<file path="src/rtl/shift_reg_seq_if.sv">
// Command/status bundle for shift_reg_seq: the controller drives commands, the register reports status.
interface shift_reg_seq_if #(
    parameter int unsigned WIDTH = 8,
    parameter int unsigned CNT_W = 4
);
    logic             start;
    logic [1:0]       mode;
    logic [WIDTH-1:0] d;
    logic [CNT_W-1:0] amt;
    logic             sin;
    logic [WIDTH-1:0] q;
    logic             sout;
    logic             busy;
    logic             done;

    modport master (
        output start, mode, d, amt, sin,
        input  q, sout, busy, done
    );

    modport slave (
        input  start, mode, d, amt, sin,
        output q, sout, busy, done
    );
endinterface

</file>
<file path="src/rtl/shift_reg_seq.sv">
// WIDTH-bit register with parallel load and multi-step shift/rotate,
// one bit position per clock, reporting completion with a one-cycle done pulse.
module shift_reg_seq #(
    parameter int unsigned      WIDTH   = 8,
    parameter int unsigned      CNT_W   = 4,
    parameter logic [WIDTH-1:0] RST_VAL = '0
) (
    input logic              c,
    input logic              rst,
    shift_reg_seq_if.slave   bus
);

    localparam logic [1:0] MODE_LOAD = 2'b00;
    localparam logic [1:0] MODE_SHL  = 2'b01;
    localparam logic [1:0] MODE_SHR  = 2'b10;
    localparam logic [1:0] MODE_ROR  = 2'b11;

    typedef enum logic {
        S_IDLE  = 1'b0,
        S_SHIFT = 1'b1
    } state_t;

    state_t           r_state, w_state_nxt;
    logic [WIDTH-1:0] r_q, w_q_nxt;
    logic             r_sout, w_sout_nxt;
    logic             r_busy, w_busy_nxt;
    logic             r_done, w_done_nxt;
    logic [CNT_W-1:0] r_cnt, w_cnt_nxt;
    logic [1:0]       r_mode, w_mode_nxt;

    // State and datapath registers
    always_ff @(posedge c or negedge rst) begin
        if (!rst) begin
            r_state <= S_IDLE;
            r_q     <= RST_VAL;
            r_sout  <= 1'b0;
            r_busy  <= 1'b0;
            r_done  <= 1'b0;
            r_cnt   <= '0;
            r_mode  <= MODE_LOAD;
        end else begin
            r_state <= w_state_nxt;
            r_q     <= w_q_nxt;
            r_sout  <= w_sout_nxt;
            r_busy  <= w_busy_nxt;
            r_done  <= w_done_nxt;
            r_cnt   <= w_cnt_nxt;
            r_mode  <= w_mode_nxt;
        end
    end

    // Next-state and next-output logic; done is a pulse so it defaults low
    always_comb begin
        w_state_nxt = r_state;
        w_q_nxt     = r_q;
        w_sout_nxt  = r_sout;
        w_busy_nxt  = r_busy;
        w_done_nxt  = 1'b0;
        w_cnt_nxt   = r_cnt;
        w_mode_nxt  = r_mode;

        case (r_state)
            S_IDLE: begin
                if (bus.start) begin
                    if (bus.mode == MODE_LOAD) begin
                        w_q_nxt    = bus.d;
                        w_done_nxt = 1'b1;
                    end else if (bus.amt == CNT_W'(0)) begin
                        w_done_nxt = 1'b1;
                    end else begin
                        w_mode_nxt  = bus.mode;
                        w_cnt_nxt   = bus.amt;
                        w_busy_nxt  = 1'b1;
                        w_state_nxt = S_SHIFT;
                    end
                end
            end
            S_SHIFT: begin
                // sin is taken live on each step edge
                case (r_mode)
                    MODE_SHL: begin
                        w_q_nxt    = {r_q[WIDTH-2:0], bus.sin};
                        w_sout_nxt = r_q[WIDTH-1];
                    end
                    MODE_SHR: begin
                        w_q_nxt    = {bus.sin, r_q[WIDTH-1:1]};
                        w_sout_nxt = r_q[0];
                    end
                    MODE_ROR: begin
                        w_q_nxt    = {r_q[0], r_q[WIDTH-1:1]};
                        w_sout_nxt = r_q[0];
                    end
                    default: ;
                endcase
                w_cnt_nxt = r_cnt - CNT_W'(1);
                if (r_cnt == CNT_W'(1)) begin
                    w_state_nxt = S_IDLE;
                    w_busy_nxt  = 1'b0;
                    w_done_nxt  = 1'b1;
                end
            end
            default: w_state_nxt = S_IDLE;
        endcase
    end

    assign bus.q    = r_q;
    assign bus.sout = r_sout;
    assign bus.busy = r_busy;
    assign bus.done = r_done;

endmodule

</file>
<file path="src/flat_wrapper.sv">
// flat-port wrapper written by rule: the top's interface ports become plain ports
module shift_reg_seq_flat 
#(
    parameter int unsigned      WIDTH   = 8,
    parameter int unsigned      CNT_W   = 4,
    parameter logic [WIDTH-1:0] RST_VAL = '0
)
  (c, rst, bus_start, bus_mode, bus_d, bus_amt, bus_sin, bus_q, bus_sout, bus_busy, bus_done);
  shift_reg_seq_if #(.WIDTH(WIDTH), .CNT_W(CNT_W)) bus_i ();
  input logic c;
  input logic rst;
  input wire logic [$bits(bus_i.start)-1:0] bus_start;
  input wire logic [$bits(bus_i.mode)-1:0] bus_mode;
  input wire logic [$bits(bus_i.d)-1:0] bus_d;
  input wire logic [$bits(bus_i.amt)-1:0] bus_amt;
  input wire logic [$bits(bus_i.sin)-1:0] bus_sin;
  output wire logic [$bits(bus_i.q)-1:0] bus_q;
  output wire logic [$bits(bus_i.sout)-1:0] bus_sout;
  output wire logic [$bits(bus_i.busy)-1:0] bus_busy;
  output wire logic [$bits(bus_i.done)-1:0] bus_done;
  assign bus_i.start = bus_start;
  assign bus_i.mode = bus_mode;
  assign bus_i.d = bus_d;
  assign bus_i.amt = bus_amt;
  assign bus_i.sin = bus_sin;
  assign bus_q = bus_i.q;
  assign bus_sout = bus_i.sout;
  assign bus_busy = bus_i.busy;
  assign bus_done = bus_i.done;
  shift_reg_seq #(.WIDTH(WIDTH), .CNT_W(CNT_W), .RST_VAL(RST_VAL)) u_core (.c(c), .rst(rst), .bus(bus_i));
endmodule
</file>
<file path="config.mk">
export PLATFORM = asap7
export DESIGN_NAME = shift_reg_seq_flat
export DESIGN_NICKNAME = d
export VERILOG_FILES = /design/src/rtl/shift_reg_seq_if.sv /design/src/rtl/shift_reg_seq.sv /design/src/flat_wrapper.sv
export SDC_FILE = /design/constraint.sdc
export NUM_CORES = 1
export LEC_CHECK = 0
export ABC_CLOCK_PERIOD_IN_PS = 243
export BUFFER_PORTS_ARGS = -buffer_cell BUFx4_ASAP7_75t_R
export CAP_MARGIN = 20
export CORE_MARGIN = 1.2
export CORE_UTILIZATION = 45
export CORNER = BC
export DETAILED_ROUTE_END_ITERATION = 6
export PLACE_DENSITY = 0.74
export SETUP_SLACK_MARGIN = 40.0
export SKIP_CTS_REPAIR_TIMING = 1
export SKIP_LAST_GASP = 1
export SYNTH_ARGS = -nofsm -noshare
export SYNTH_HDL_FRONTEND = slang
export SYNTH_SLANG_ARGS = --single-unit
</file>
<file path="constraint.sdc">
# times in ps, capacitances in fF
create_clock -name c -period 243 [get_ports c]
set_clock_uncertainty 20 [all_clocks]
set_input_delay 36.45 -clock c [delete_from_list [all_inputs] [get_ports c]]
set_output_delay 36.45 -clock c [all_outputs]
set_load 2 [all_outputs]
</file>
==> run_results.csv <==
group,metric,value,unit
placed_design,gp_congestion,0.521,
finish,layout.nets,193,
timing,rsz0062_at_grt,"false",
yosys,ys_types,26,
detailed_routing,drt-total-wl,336,µm
floorplan,core,34.0,µm²
power,clock_power_share,0.079,
detailed_routing,drc,0,
floorplan,num_rows,21,
finish,diodes,0,
outcome,status,"finished clean",
power,peakVddDrop,0.00839,V
power,power.density,41500,nW/µm²
critical_path,crit_path_end_kind,"flip-flop",
critical_path,endpoint,"u_core.bus.q[7]$_DFFE_PN0P_",
yosys,synth_comb_area_leader,"compound AO/OA/AOI/OAI gates",
cts,root_buffer,"BUFx2",
floorplan,die_h,8.45,µm
cts,cts.sinks,18,
cts,clk_path_buf_depth,2,
cts,cts_tree,"done",
cts,cts_buffers,3,
critical_path,cpPeakStageDelay,53,ps
timing,relSlewSlack,0.811,
critical_path,crit_fanout,9,
yosys,synth_fa_ha_area_frac,0,
timing,finalCritPeriodShare,0.798,
timing,hold_viol_final,0,
critical_path,slowest_stage,"DFFASRHQNx1",
grt,grt_pass1_vias,1215,
power,intPower,0.000571,W
yosys,ys_warn_count,1,
timing,period_needed,194,ps
power,seqPwrFrac,0.292,
detailed_routing,first_pass_iters,2,
critical_path,regToRegSetupSlack,49,ps
floorplan,top_level_ports,29,
detailed_routing,vias,1290,
critical_path,r2r_end,"u_core.bus.q[7]$_DFFE_PN0P_",
finish,drive_gt1_frac,0.454,
cts,clk_latency,33,ps
cts,clkSlewWorstSetupHoldPaths,23,ps
finish,final.fill_count,203,
placed_design,hpwlAfterDp,267,µm
detailed_routing,drt_iter0_drc,15,
critical_path,cp_cell_sequence,"BUFx3, NAND2x1, OAI21x1, OA211x2, AOI21x1",
yosys,synth_seq_cells,18,
timing,slew_viol_final,0,
detailed_routing,wl_per_cell,1.56,µm
yosys,synthCells,123,
placed_design,io_buffers,28,
critical_path,crit_path_start_kind,"flip-flop",
power,power_leakage,11.6,nW
critical_path,ff2ff_path_depth,5,
grt,grt_max_degree,19,
detailed_routing,antenna_left,0,
grt,grt_first_pass_wirelength,543,µm
power,p_switching,0.000330,W
power,sw_frac_of_total,0.366,
detailed_routing,wl_m4,32,µm
power,combPwrFrac,0.629,
timing,worstMarginPinSlew,60.4,ps
critical_path,required,246,ps
critical_path,crit-reg2reg-launch,"u_core.r_state$_DFF_PN0_",
detailed_routing,m3WireLength,162,µm
yosys,synth.cell_area,16.5,µm²
yosys,syn_avg_cell_area,0.134,µm²
grt,grt.total_usage,0.0609,
timing,fmax,5.16,GHz
critical_path,path_class,"flip-flop to flip-flop",
grt,overflow,0,
finish,syn2layout_area_growth,31.9,%
critical_path,worstSetupStartpoint,"u_core.r_state$_DFF_PN0_",
min_path,min_path_cells,2,
yosys,seq_area_frac_synth,0.415,
cts,cts_max_level,1,
yosys,synth_xor_area_frac,0.0195,
flow_run,drv_cap,0,
detailed_routing,vias_per_cell,5.97,
detailed_routing,highest_layer,"M5",
min_path,hp-start,"bus_mode[1]",
floorplan,start_util,0.484,
timing,tns,0,ps
yosys,synth-simple-area-share,0.239,
critical_path,crit_arrival,197,ps
floorplan,die_w,8.45,µm
finish,final_util,0.639,
floorplan,dieArea,71.4,µm²
yosys,synth_compound_area_frac,0.251,
min_path,hold_class,"input pin to flip-flop",
timing,setup_viol,0,
detailed_routing,wl_m2,125,µm
==> metal layers <==
metal | track usage | vias to the layer above
M3 | 0.121 | 86
M5 | 0.0249 | 0
M4 | 0.0215 | 19
M2 | 0.132 | 683
M1 | - | 502
M6 | 0 | 0
M7 | 0 | -
==> worst max-delay path: cells and delay by family, from the launching register on <==
kind                   cells  cell delay, ps
buffers and inverters      1              24
and+or+nand+nor            1              18
DFF                        1              53
AOI/OAI and AO/OA          3              66
==> through the flow <==
| step | setup slack [ps] | instances | hold slack [ps] | power (W) | cell area, µm² |
|---|---|---|---|---|---|
| finish | 49.2 | 216 | 2.13 | 0.000901 | 21.7 |
| global route | 44.8 | 216 | 0.251 | 0.000935 | 21.7 |
| CTS | 40.9 | 212 | -16.5 | 0.000897 | 21.4 |
| detailed placement | 42.2 | 208 | 18.8 | 0.000828 | 21.0 |
| global placement | 45.0 | 208 | 18.4 | 0.000823 | 21.0 |
| floorplan | 65.7 | 140 | -0.453 | 0.000728 | 17.2 |
==> area by class of cell <==
type | instances | area (µm²) | area share
Clock buffer | 4 | 0.394 | 0.0181
Inverter | 15 | 0.671 | 0.0309
Multi-Input combinational cell | 84 | 8.38 | 0.386
Sequential cell | 18 | 6.82 | 0.314
Tap cell | 42 | 1.22 | 0.0564
Tie cell | 18 | 0.787 | 0.0363
Timing Repair Buffer | 35 | 3.43 | 0.158
==> cells in the final DEF (no fill, tap or decap) <==
cell          n
AO21x2        2
BUFx4        28
DFFASRHQNx1  18
AOI21x1       3
OAI22x1       1
OR4x1         1
AO32x1        1
OA21x2       11
NOR2x1        4
AO221x1       1
AO21x1        6
BUFx3         4
BUFx8         1
TIEHIx1      18
INVx2         1
BUFx2         6
OAI21x1       2
AND3x1        3
AND4x1        1
XNOR2x2       2
INVx1        14
NAND2x1      12
AND2x2       10
OR3x1        10
OR2x2         2
NAND2x2       1
OA211x2      11
==> synthesized netlist by cell type, drive strengths merged <==
cell	number	share of area
OAI21	2	0.014
AO32	1	0.0071
NAND2	13	0.073
NOR2	4	0.021
XNOR2	2	0.019
AO21	8	0.044
AOI21	3	0.021
OR3	10	0.053
OR4	1	0.0062
AND4	1	0.0062
AO221	1	0.0089
OA21	11	0.068
OA211	11	0.078
OAI22	1	0.0089
AND2	10	0.053
INV	15	0.041
DFFASRHQN	18	0.41
OR2	2	0.011
TIEHI	1	0.0027
BUF	5	0.033
AND3	3	0.016
==> sequential cells by signal, indices dropped and copies added (netlist names) <==
signal and flops:
u_core.bus.busy 1, u_core.bus.done 1, u_core.bus.q 8, u_core.bus.sout 1, u_core.r_cnt 4, u_core.r_mode 2, u_core.r_state 1
==> how the worst min path moves through the flow <==
stage | to
floorplan | u_core.bus.busy$_DFFE_PN0P_
global placement | u_core.bus.busy$_DFFE_PN0P_
detailed placement | u_core.bus.busy$_DFFE_PN0P_
CTS | u_core.bus.q[7]$_DFFE_PN0P_
global route | u_core.r_mode[0]$_DFFE_PN0P_
finish | u_core.r_mode[1]$_DFFE_PN0P_
==> power by group through the flow <==
stage	clock (W)	sequential, W	combinational (W)
final	0.0000708	0.000263	0.000567
after CTS	0.0000713	0.000266	0.000559
after detailed placement	0	0.000270	0.000558
after global routing	0.0000757	0.000268	0.000591
after floorplan	0	0.000258	0.000470
after global placement	0	0.000269	0.000555
==> kinds of logic after synthesis <==
kind of cell / count (synthesis)
and+or+nand+nor: 44
buffers and inverters: 20
AOI/OAI and AO/OA: 38
xor gates and xnor gates: 2
other: 1
DFF: 18
Note: power is estimated with default switching activity, not from simulation.
